===== src/rtl/bshift_rx_ctrl.sv =====
// bshift_rx_ctrl: serial frame receiver controller.
// Detects a start bit on i_rx, samples each bit at mid-bit, shifts DATA_BITS
// bits MSB-first into a shift register, checks the stop bit and hands the word
// to the consumer through a one-deep valid/ready holding register.
// Optional build macro RX_PARITY_EN adds an even-parity bit after the data
// bits and the o_parity_err output.
module bshift_rx_ctrl #(
    parameter int DATA_BITS    = 8,
    parameter int CLKS_PER_BIT = 16
) (
    input  logic                 clk,
    input  logic                 i_sclr,
    input  logic                 i_rx,
    input  logic                 i_ready,
    output logic [DATA_BITS-1:0] o_data,
    output logic                 o_valid,
    output logic                 o_busy,
    output logic                 o_frame_err,
`ifdef RX_PARITY_EN
    output logic                 o_overrun,
    output logic                 o_parity_err
`else
    output logic                 o_overrun
`endif
);

    localparam int HALF  = CLKS_PER_BIT / 2;
    localparam int CNT_W = $clog2(CLKS_PER_BIT);
    localparam int BIT_W = $clog2(DATA_BITS);

    localparam logic [CNT_W-1:0] CNT_ONE   = CNT_W'(1);
    localparam logic [CNT_W-1:0] HALF_LAST = CNT_W'(HALF - 1);
    localparam logic [CNT_W-1:0] BIT_LAST  = CNT_W'(CLKS_PER_BIT - 1);
    localparam logic [BIT_W-1:0] DATA_LAST = BIT_W'(DATA_BITS - 1);
    localparam logic [BIT_W-1:0] BIT_ONE   = BIT_W'(1);

    typedef enum logic [2:0] {
        S_IDLE   = 3'd0,
        S_START  = 3'd1,
        S_DATA   = 3'd2,
`ifdef RX_PARITY_EN
        S_PARITY = 3'd3,
`endif
        S_STOP   = 3'd4
    } state_t;

    state_t                 state_reg, state_next;
    logic [CNT_W-1:0]       cnt_reg, cnt_next;
    logic [BIT_W-1:0]       bit_reg, bit_next;
    logic [DATA_BITS-1:0]   shift_reg, shift_next;
    logic [DATA_BITS-1:0]   shift_ins;
    logic                   stop_sample;
    logic                   word_done;

    logic [DATA_BITS-1:0]   data_reg;
    logic                   valid_reg;
    logic                   frame_err_reg;
    logic                   overrun_reg;

`ifdef RX_PARITY_EN
    logic                   par_reg, par_next;
    logic                   parity_err_reg;
`endif

    // Left-shift with the newly sampled line value inserted at the LSB,
    // so the first-received bit ends up in the MSB.
    assign shift_ins[0] = i_rx;
    generate
        for (genvar gi = 1; gi < DATA_BITS; gi++) begin : g_shift
            assign shift_ins[gi] = shift_reg[gi-1];
        end
    endgenerate

    // State, baud counter, bit counter and shift register.
    always_ff @(posedge clk) begin
        if (i_sclr) begin
            state_reg <= S_IDLE;
            cnt_reg   <= '0;
            bit_reg   <= '0;
            shift_reg <= '0;
`ifdef RX_PARITY_EN
            par_reg   <= 1'b0;
`endif
        end else begin
            state_reg <= state_next;
            cnt_reg   <= cnt_next;
            bit_reg   <= bit_next;
            shift_reg <= shift_next;
`ifdef RX_PARITY_EN
            par_reg   <= par_next;
`endif
        end
    end

    // Next-state logic; the baud counter restarts at zero on every state entry
    // and its terminal count is the sample point of the current bit.
    always_comb begin
        state_next  = state_reg;
        cnt_next    = cnt_reg + CNT_ONE;
        bit_next    = bit_reg;
        shift_next  = shift_reg;
        stop_sample = 1'b0;
`ifdef RX_PARITY_EN
        par_next    = par_reg;
`endif
        case (state_reg)
            S_IDLE: begin
                cnt_next = '0;
                if (!i_rx) begin
                    state_next = S_START;
                end
            end
            S_START: begin
                if (cnt_reg == HALF_LAST) begin
                    cnt_next   = '0;
                    bit_next   = '0;
                    state_next = i_rx ? S_IDLE : S_DATA;
                end
            end
            S_DATA: begin
                if (cnt_reg == BIT_LAST) begin
                    cnt_next   = '0;
                    shift_next = shift_ins;
                    if (bit_reg == DATA_LAST) begin
`ifdef RX_PARITY_EN
                        state_next = S_PARITY;
`else
                        state_next = S_STOP;
`endif
                    end else begin
                        bit_next = bit_reg + BIT_ONE;
                    end
                end
            end
`ifdef RX_PARITY_EN
            S_PARITY: begin
                if (cnt_reg == BIT_LAST) begin
                    cnt_next   = '0;
                    par_next   = i_rx;
                    state_next = S_STOP;
                end
            end
`endif
            S_STOP: begin
                if (cnt_reg == BIT_LAST) begin
                    cnt_next    = '0;
                    stop_sample = 1'b1;
                    state_next  = S_IDLE;
                end
            end
            default: begin
                cnt_next   = '0;
                state_next = S_IDLE;
            end
        endcase
    end

    assign word_done = stop_sample & i_rx;

    // Output holding register: a finished word loads if the slot is free or is
    // being emptied this cycle; otherwise the new word is dropped as an overrun.
    always_ff @(posedge clk) begin
        if (i_sclr) begin
            data_reg       <= '0;
            valid_reg      <= 1'b0;
            frame_err_reg  <= 1'b0;
            overrun_reg    <= 1'b0;
`ifdef RX_PARITY_EN
            parity_err_reg <= 1'b0;
`endif
        end else begin
            frame_err_reg <= stop_sample & ~i_rx;
            overrun_reg   <= word_done & valid_reg & ~i_ready;
`ifdef RX_PARITY_EN
            parity_err_reg <= word_done & (^{shift_reg, par_reg});
`endif
            if (word_done && (!valid_reg || i_ready)) begin
                data_reg  <= shift_reg;
                valid_reg <= 1'b1;
            end else if (valid_reg && i_ready) begin
                valid_reg <= 1'b0;
            end
        end
    end

    assign o_data      = data_reg;
    assign o_valid     = valid_reg;
    assign o_busy      = (state_reg != S_IDLE);
    assign o_frame_err = frame_err_reg;
    assign o_overrun   = overrun_reg;
`ifdef RX_PARITY_EN
    assign o_parity_err = parity_err_reg;
`endif

endmodule


===== config.mk =====
export PLATFORM = ihp-sg13g2
export DESIGN_NAME = bshift_rx_ctrl
export DESIGN_NICKNAME = d
export VERILOG_FILES = /design/src/rtl/bshift_rx_ctrl.sv
export SDC_FILE = /design/constraint.sdc
export NUM_CORES = 1
export LEC_CHECK = 0
export BUFFER_PORTS_ARGS = -buffer_cell sg13g2_buf_2
export CORE_MARGIN = 24
export CORE_UTILIZATION = 45
export CTS_CLUSTER_SIZE = 6
export DETAILED_ROUTE_END_ITERATION = 10
export GPL_TIMING_DRIVEN = 1
export MAX_ROUTING_LAYER = Metal4
export PLACE_DENSITY = 0.78
export SETUP_SLACK_MARGIN = 0.02
export SYNTH_ARGS = -nofsm -noshare
export SYNTH_HDL_FRONTEND = slang
export SYNTH_SLANG_ARGS = --single-unit

===== constraint.sdc =====
create_clock -name clk -period 2.7 [get_ports clk]
set_input_delay 0.27 -clock clk [delete_from_list [all_inputs] [get_ports clk]]
set_output_delay 0.27 -clock clk [all_outputs]
set_load 0.05 [all_outputs]

==> run_results.csv, run 1 <==
group,metric,value,unit
timing,relSlewSlack,91.1,%
clock_network,clkSinkCount,29,
route,drtIter0Drc,108,
floorplan,tapCellCount,0,
timing,rsz0062_at_grt,"no",
min_path,holdCritPathClass,"input port to flop",
timing,fin_worst_skew,5.41,ps
clock_network,clock_path_buffers,2,
route,wl,3840,um
floorplan,core.rowCount,19,
layout,finalNetCount,211,
power,leakagePower,156,nW
route,metal3_length,1700,um
power,p_comb_share,3.8,%
grt,grt_pass1_wl,6490,um
setup_path,endpoint_kind,"flop",
setup_path,worstSetupStartpointType,"flop",
layout,area_delta_synth_final,18.9,%
clock_network,clk_pin_slew_worst_paths,40,ps
timing,fmax,813,MHz
timing,slew_viol_final,0,
route,wl_per_cell,18.4,um
grt,grt_usage,5.23,%
power,vdd_drop_max,1.61,mV
layout,layout-drive-gt1-share,13.9,%
grt,first_global_vias,1145,
floorplan,core_region_area,5340,um^2
power,p_per_area,283,nW/um^2
timing,timing.final.ws_setup,1470,ps
setup_path,crit_fanout,8,
route,viasPerCell,5.32,
placed_design,dp_cells,196,
timing,worst_slew_pin_slew,222,ps
placed_design,place_congestion,0.567,
timing,setup_viol,0,
grt,antenna_found_initial,0,
status,status,"completed",
synthesis,yosysUniqueCellTypes,29,
timing,finalHoldViolations,0,
route,via_count,1106,
synthesis,yosys_warnings,1,
timing,fin_setup_tns,0,ps
floorplan,die_height,123,um
floorplan,dieArea,15100,um^2
power,switchingPower,127,uW
grt,gr-total-overflow,0,
clock_network,clkLatencyLatePin,220,ps
clock_network,cts_buffers,9,
floorplan,io_pins,16,
power,seqPwrFrac,69.5,%
synthesis,syn_area_per_cell,16.4,um^2
synthesis,synth_area,2520,um^2
timing,drv_fanout,0,
setup_path,worstSetupPathType,"flop to flop",
synthesis,ys_ff_latch,29,
floorplan,chipWidth,123,um
layout,final_cells,208,
placed_design,dpl.hpwl,2930,um
clock_network,hold_buffers,0,
route,route.detailed.drc,0,
synthesis,ys_seq_area_share,56.4,%
clock_network,tritoncts,"built",
power,switching_share,15.0,%
synthesis,syn_inst,154,
timing,post-route-min-period,1230,ps
route,wl_metal4,73,um
grt,grt_max_degree,9,
clock_network,ctsResizeCount,0,
timing,period_share,45.6,%
clock_network,h-tree-depth,3,
setup_path,required,2790,ps
route,first_pass_iters,4,
clock_network,post-cts-setup-buffers,0,
flow_run,drv_cap,0,
layout,stdcell_area,3000,um^2
floorplan,initial_core_util,47.1,%
clock_network,cts_root_buffer,"buf_4",
placed_design,place_area,2850,um^2
layout,diodes,0,
route,wl_metal2,2060,um
placed_design,preCtsSetupSlack,1490,ps
power,p_int,722,uW
power,total_power,849,uW
setup_path,worstPathArrival,1320,ps
placed_design,portBuffers,15,
route,ant_nets,0,
power,power.share.clock,26.6,%
cells in the final DEF (no fill, tap or decap), types with 2 or more instances in the layout:
| master | n |
|---|---|
| nor2_1 | 10 |
| and3_1 | 2 |
| buf_4 | 9 |
| buf_2 | 15 |
| o21ai_1 | 5 |
| a21o_1 | 2 |
| nor3_1 | 6 |
| inv_1 | 5 |
| nand3_1 | 2 |
| and2_1 | 2 |
| dfrbpq_1 | 29 |
| a21oi_1 | 21 |
| nor2b_1 | 2 |
| a21oi_2 | 2 |
| nand2b_1 | 6 |
| xnor2_1 | 2 |
| tiehi | 29 |
| nor4_1 | 2 |
| nand2_1 | 42 |
| buf_1 | 5 |
stage by stage:
stage | utilization, % | hold WS [ps]
floorplan | - | 273
global placement | 53.3 | 288
detailed placement | 53.3 | 291
CTS | 56.1 | 206
global route | 56.1 | 207
finish | 56.1 | 215
critical path, cell delays in order (launching register included):
cell and delay, ps:
dfrbpq_1 240, and3_1 170, nand2_1 120, nor3_1 210, buf_1 210, nand2_1 90, a21oi_1 70
cells by family (layout without fill, tap and decap cells):
logic type	Yosys count	in the layout	share of synthesized area, %
and+or+nand+nor	82	82	27.2
other	1	29	0.288
AOI/OAI and AO/OA	31	31	12.1
xor gates and xnor gates	3	3	1.73
DFF	29	29	56.4
buffers and inverters	8	34	2.23
layout make-up:
| class | instances | area, um^2 |
|---|---|---|
| Fill cell | 303 | 2350 |
| Tie cell | 29 | 210 |
| Clock inverter | 3 | 16.3 |
| Sequential cell | 29 | 1420 |
| Multi-Input combinational cell | 116 | 1030 |
| Clock buffer | 9 | 131 |
| Timing Repair Buffer | 20 | 172 |
| Inverter | 2 | 10.9 |
path summary, 6_finish.rpt:
check	endpoint	slack (ps)	from	cells after the start
worst max-delay path	shift_reg[6]	1470	cnt_reg[0]	6
worst min-delay path	o_data[0]	220	i_sclr	2
worst max register to register	shift_reg[6]	1470	cnt_reg[0]	6
worst min register to register	o_data[5]	300	o_data[5]	2
cell usage after synthesis (all sizes together):
library cell  instances  share of area, %
xnor2                 2               1.2
or3                   1              0.50
nor3                  6               2.2
nor2                 11               3.3
a21oi                23               8.7
nand4                 1              0.43
a21o                  2               1.0
and3                  2               1.0
and2                  2              0.72
dfrbpq               29                56
nor4                  2              0.86
or2                   1              0.36
nand2b                7               2.7
tiehi                 1              0.29
a221oi                1              0.58
buf                   6               1.8
nor2b                 3               1.2
inv                   2              0.43
and4                  1              0.58
nand2                42                12
xor2                  1              0.58
o21ai                 5               1.8
nand3b                1              0.50
nand3                 2              0.72
routing by layer:
layer	part of all wire (%)	track usage, %
Metal2	54	9.92
Metal3	44	5.65
Metal4	1.9	0
Metal5	0	-
power by group through the flow:
stage	Combinational [mW]	Clock (mW)	Sequential (mW)
global route	0.0365	0.254	0.590
CTS	0.0320	0.234	0.590
detailed placement	0.0317	0	0.597
floorplan	0.0246	0	0.595
finish	0.0324	0.226	0.590
global placement	0.0319	0	0.596
(Power assumes the default switching activity.)
==> run 2, diff against run 1 <==
==> constraint.sdc (replaced) <==
create_clock -name clk -period 1.25 [get_ports clk]
set_input_delay 0.125 -clock clk [delete_from_list [all_inputs] [get_ports clk]]
set_output_delay 0.125 -clock clk [all_outputs]
set_load 0.05 [all_outputs]
==> run 2 against run 1 <==
Final cell count rose by 3.8%. Sequential share of layout area fell by 0.96 points. Via count rose by 2.4%. Maximum frequency rose by 15%. Setup slack got worse by 1300 ps. Die area did not move. Flip-flop and latch count did not move. Wire length rose by 1.1%. Global-route usage fell by 0.20 points. Total power rose by 120%. Critical path type unchanged. Largest cell class unchanged. Highest routed layer unchanged.
==> run_results.csv, run 2 (synthesis results as in run 1) <==
group,metric,value,unit
status,status,"completed",
layout,diodes,0,
setup_path,max_stage_delay,230,ps
layout,stdcell_area,3060,um^2
clock_network,cts_root_buffer,"buf_4",
grt,grt_pass1_wl,6160,um
route,ant_nets,0,
floorplan,core.rowCount,19,
timing,drv_fanout,0,
layout,area_delta_synth_final,21.4,%
clock_network,h-tree-depth,3,
setup_path,worstPathArrival,1160,ps
clock_network,clkSinkCount,29,
setup_path,worstSetupStartpointType,"flop",
route,wl_metal4,34,um
clock_network,clkLatencyLatePin,210,ps
power,leakagePower,156,nW
placed_design,dp_cells,201,
timing,post-route-min-period,1070,ps
timing,fin_worst_skew,5.34,ps
route,drtIter0Drc,50,
timing,relSlewSlack,92.4,%
floorplan,core_region_area,5340,um^2
setup_path,required,1330,ps
timing,worst_slew_pin_slew,191,ps
route,wl,3880,um
flow_run,drv_cap,0,
layout,final_cell_mix,"nand2_1, dfrbpq_1, tiehi",
timing,finalHoldViolations,0,
route,route.detailed.drc,0,
timing,rsz0062_at_grt,"no",
floorplan,die_height,123,um
floorplan,initial_core_util,47.1,%
layout,final_util,57.2,%
placed_design,portBuffers,15,
clock_network,hold_buffers,0,
layout,layout-drive-gt1-share,14.4,%
route,viasPerCell,5.24,
layout,final_cells,216,
setup_path,cpMaxStageDelayCell,"dfrbpq_1",
grt,first_global_vias,1122,
timing,slew_viol_final,0,
grt,gr-total-overflow,0,
placed_design,place_area,2880,um^2
timing,fmax,932,MHz
layout,final_common_cell,"nand2_1",
placed_design,dpl.hpwl,3010,um
min_path,holdCritPathClass,"input port to flop",
floorplan,io_pins,16,
floorplan,dieArea,15100,um^2
power,total_power,1.83,mW
layout,finalNetCount,219,
setup_path,worstSetupPathType,"flop to flop",
power,vdd_drop_max,2.43,mV
grt,antenna_found_initial,0,
setup_path,crit_fanout,8,
clock_network,clk_pin_slew_worst_paths,30,ps
route,wl_metal2,2180,um
floorplan,tapCellCount,0,
floorplan,chipWidth,123,um
clock_network,tritoncts,"built",
grt,grt_max_degree,9,
route,via_count,1132,
route,metal3_length,1660,um
power,p_per_area,597,nW/um^2
route,wl_per_cell,18.0,um
setup_path,endpoint_kind,"flop",
route,first_pass_iters,4,
timing,setup_viol,0,
placed_design,place_congestion,0.586,
grt,grt_usage,5.03,%
clock_network,cts_buffers,9,
clock_network,clock_path_buffers,2,
timing,period_share,85.8,%
timing,fin_setup_tns,0,ps
setup_path,cp_cell_sequence,"and4_1 -> nand4_1 -> buf_2 -> nor2b_2 -> nand2_1 -> a21oi_1",
[run 2: cell count changes in the layout (fill, tap and decap cells not counted)]
cell,delta
buf_1,+6
buf_2,+2
[run 2: metrics by stage]
stage | hold slack (ps) | setup WS [ps]
after detailed placement | 289 | 100
after global routing | 76.7 | 57.7
after CTS | 80.3 | 95.9
final | 86.7 | 177
after global placement | 287 | 148
after floorplan | 186 | 205
[run 2: path summary, 6_finish.rpt]
check	end	depth (start not counted)	slack [ps]	start
max reg2reg	o_data[5]	6	180	cnt_reg[0]
min reg2reg	o_data[3]	2	290	o_data[3]
max	o_data[5]	6	180	cnt_reg[0]
min	bit_reg[0]	2	90	i_sclr
[run 2: final cells by class]
class                           instances  area, um^2
Timing Repair Buffer                   28         234
Tie cell                               29         210
Multi-Input combinational cell        116        1030
Fill cell                             286        2290
Clock buffer                            9         131
Sequential cell                        29        1420
Inverter                                2        10.9
Clock inverter                          3        16.3
[run 2: critical path, delay by kind of cell (launching register included)]
| kind | cells | cell delay (ps) |
|---|---|---|
| AO/OA/AOI/OAI | 1 | 70 |
| buffers and inverters | 1 | 110 |
| flip-flops | 1 | 230 |
| AND/OR/NAND/NOR | 4 | 540 |
[run 2: power by group]
part | total, mW | switching (mW) | internal (mW)
logic | 0.0712 | 0.0465 | 0.0247
registers | 1.27 | 0.00893 | 1.27
clock network | 0.481 | 0.211 | 0.269
total | 1.83 | 0.266 | 1.56
[run 2: repair_timing]
item	CTS	global route
setup endpoints to repair	0	12
resized for setup	0	1
setup buffers	0	3
[run 2: metal layers]
layer / vias up / share of wire, % / global-route usage, %
Metal5: - / 0 / -
Metal4: 0 / 0.88 / 0
Metal3: 9 / 43 / 5.41
Metal2: 491 / 56 / 9.56
Metal1: 632 / - / -
==> run 3, diff against run 2 <==
--- a/config.mk
+++ b/config.mk
@@ -12,7 +12,7 @@
 export DETAILED_ROUTE_END_ITERATION = 10
 export GPL_TIMING_DRIVEN = 1
 export MAX_ROUTING_LAYER = Metal4
-export PLACE_DENSITY = 0.78
+export PLACE_DENSITY = 0.8
 export SETUP_SLACK_MARGIN = 0.02
 export SYNTH_ARGS = -nofsm -noshare
 export SYNTH_HDL_FRONTEND = slang
==> constraint.sdc (replaced) <==
create_clock -name clk -period 0.9 [get_ports clk]
set_input_delay 0.09 -clock clk [delete_from_list [all_inputs] [get_ports clk]]
set_output_delay 0.09 -clock clk [all_outputs]
set_load 0.05 [all_outputs]
==> run 3 against run 2 <==
The run now ends with negative setup slack unresolved. Die area did not move. First-iteration DRC count increased by 58%. Largest power group unchanged. Total power grew 45%. Non-clock buffer count is 22 higher. Cell area grew 16%. Via count increased by 7.7%. Clock power rose by 53%. Flip-flop and latch count did not move. Combinational power grew 110%. Sequential power rose by 39%. Worst hold slack lost 37 ps.
==> run_results.csv, run 3 (synthesis results as in run 1) <==
group,metric,value,unit
timing,fin_setup_tns,-2170,ps
flow_run,drv_cap,0,
grt,antenna_found_initial,0,
layout,final_cell_mix,"tiehi, buf_1, nand2_2",
route,via_count,1219,
timing,timing.final.ws_setup,-155,ps
route,route.detailed.drc,0,
clock_network,cts_root_buffer,"buf_4",
placed_design,dpl.hpwl,3150,um
status,status,"finished with violations",
floorplan,dieArea,15100,um^2
route,metal3_length,1840,um
timing,relSlewSlack,90.2,%
route,ant_nets,0,
timing,drv_fanout,0,
power,p_per_area,747,nW/um^2
power,seqPwrFrac,66.6,%
route,drtIter0Drc,79,
setup_path,crit_buf_inv,2,
timing,worst_slew_pin_slew,245,ps
power,vdd_drop_max,4.52,mV
timing,fin_worst_skew,7.70,ps
floorplan,tapCellCount,0,
timing,finalHoldViolations,0,
status,violations,"negative setup slack",
route,wl_per_cell,17.9,um
layout,layout-drive-gt1-share,38.8,%
route,wl_metal4,72,um
route,wl_metal2,2410,um
grt,grt_max_degree,9,
setup_path,worstSetupStartpointType,"flop",
clock_network,clkSinkCount,29,
clock_network,clk_pin_slew_worst_paths,40,ps
timing,fmax,948,MHz
placed_design,place_congestion,0.559,
clock_network,clock_path_buffers,2,
floorplan,core.rowCount,19,
floorplan,core_region_area,5340,um^2
layout,area_delta_synth_final,41.1,%
route,viasPerCell,5.04,
grt,gr-total-overflow,0,
placed_design,portBuffers,15,
clock_network,h-tree-depth,3,
setup_path,max_stage_delay,190,ps
route,wl,4330,um
power,switchingPower,409,uW
setup_path,required,980,ps
power,switching_share,15.4,%
clock_network,cts_buffers,9,
layout,fillers,238,
route,top_layer,"Metal4",
setup_path,worstSetupPathType,"flop to flop",
timing,setup_viol,26,
timing,post-route-min-period,1050,ps
power,p_int,2.25,mW
clock_network,tritoncts,"built",
floorplan,io_pins,16,
grt,grt_pass1_wl,6910,um
floorplan,initial_core_util,47.1,%
clock_network,hold_buffers,0,
timing,holdWs,49.6,ps
layout,final_util,66.5,%
power,power.share.clock,27.7,%
layout,finalNetCount,241,
timing,slew_viol_final,0,
setup_path,endpoint_kind,"flop",
floorplan,chipWidth,123,um
min_path,holdCritPathClass,"input port to flop",
grt,first_global_vias,1207,
setup_path,crit_fanout,8,
timing,rsz0062_at_grt,"yes",
setup_path,cp_cell_sequence,"and4_1 -> nand4_1 -> buf_2 -> nor2b_2 -> buf_8 -> nand2_2 -> a21oi_1",
layout,diodes,0,
grt,grt_usage,5.56,%
timing,period_share,117,%
floorplan,die_height,123,um
setup_path,cpMaxStageDelayCell,"dfrbpq_2",
power,p_comb_share,5.7,%
clock_network,clkLatencyLatePin,210,ps
setup_path,worstPathArrival,1140,ps
setup_path,crit_family,"simple AND/OR/NAND/NOR gates",
route,first_pass_iters,4,
power,leakagePower,136,nW
-- run 3: cell count changes in the layout (fill, tap and decap cells not counted), moves of 3 or more --
cell      change
nor2_2        +4
buf_4         +4
nor2_1        -4
dfrbpq_2      +7
nand2_1      -26
a21oi_1      -14
nand2_2      +26
buf_8         +3
dfrbpq_1      -7
a21oi_2      +14
buf_1        +18
-- run 3: final timing paths --
path	start	endpoint	slack (ps)	cells past startpoint
hold / removal	i_sclr	state_reg[2]	50	2
hold reg to reg	shift_reg[7]	o_data[7]	300	2
setup / recovery	cnt_reg[3]	o_data[3]	-150	7
setup reg to reg	cnt_reg[3]	o_data[3]	-150	7
-- run 3: power by group through the flow --
stage	clock network [mW]	registers (mW)	logic, mW
3_3_place_gp	0	1.79	0.117
6_report	0.735	1.77	0.152
2_1_floorplan	0	1.79	0.0744
5_1_grt	0.809	1.77	0.166
3_5_place_dp	0	1.79	0.119
4_1_cts	0.755	1.77	0.137
-- run 3: worst register-to-register path, stage delays in order, from the launching register on --
cell,delay [ps]
dfrbpq_2,190
and4_1,190
nand4_1,150
buf_2,120
nor2b_2,60
buf_8,100
nand2_2,60
a21oi_1,70
-- run 3: layer usage --
layer / vias up / track usage (%)
Metal1: 685 / -
Metal2: 517 / 10.8
Metal3: 17 / 5.81
Metal4: 0 / 0
Metal5: - / -
-- run 3: final cells by class --
cell class,instances,area [um^2],share of cell area (%)
flip-flops and latches,29,1430,40.3
multi-input cells,116,1250,35.2
repair buffers,50,474,13.3
tie cells,29,210,5.92
clock buffers,13,160,4.49
clock inverters,3,16.3,0.459
inverters,2,10.9,0.306
-- run 3: metrics by stage --
stage                     cell area (um^2)  cells  total power [mW]  setup WS [ps]
after global placement                3080    220              1.90           -102
after CTS                             3440    240              2.66           -101
final                                 3550    242              2.66           -155
after global routing                  3550    242              2.74           -200
after floorplan                       2750    182              1.86          -88.9
after detailed placement              3080    220              1.91           -130
-- run 3: repair_timing --
item,in CTS,in global routing
pin swaps,27,16
resized for setup,31,23
setup endpoints to repair,28,29
setup buffers,4,3
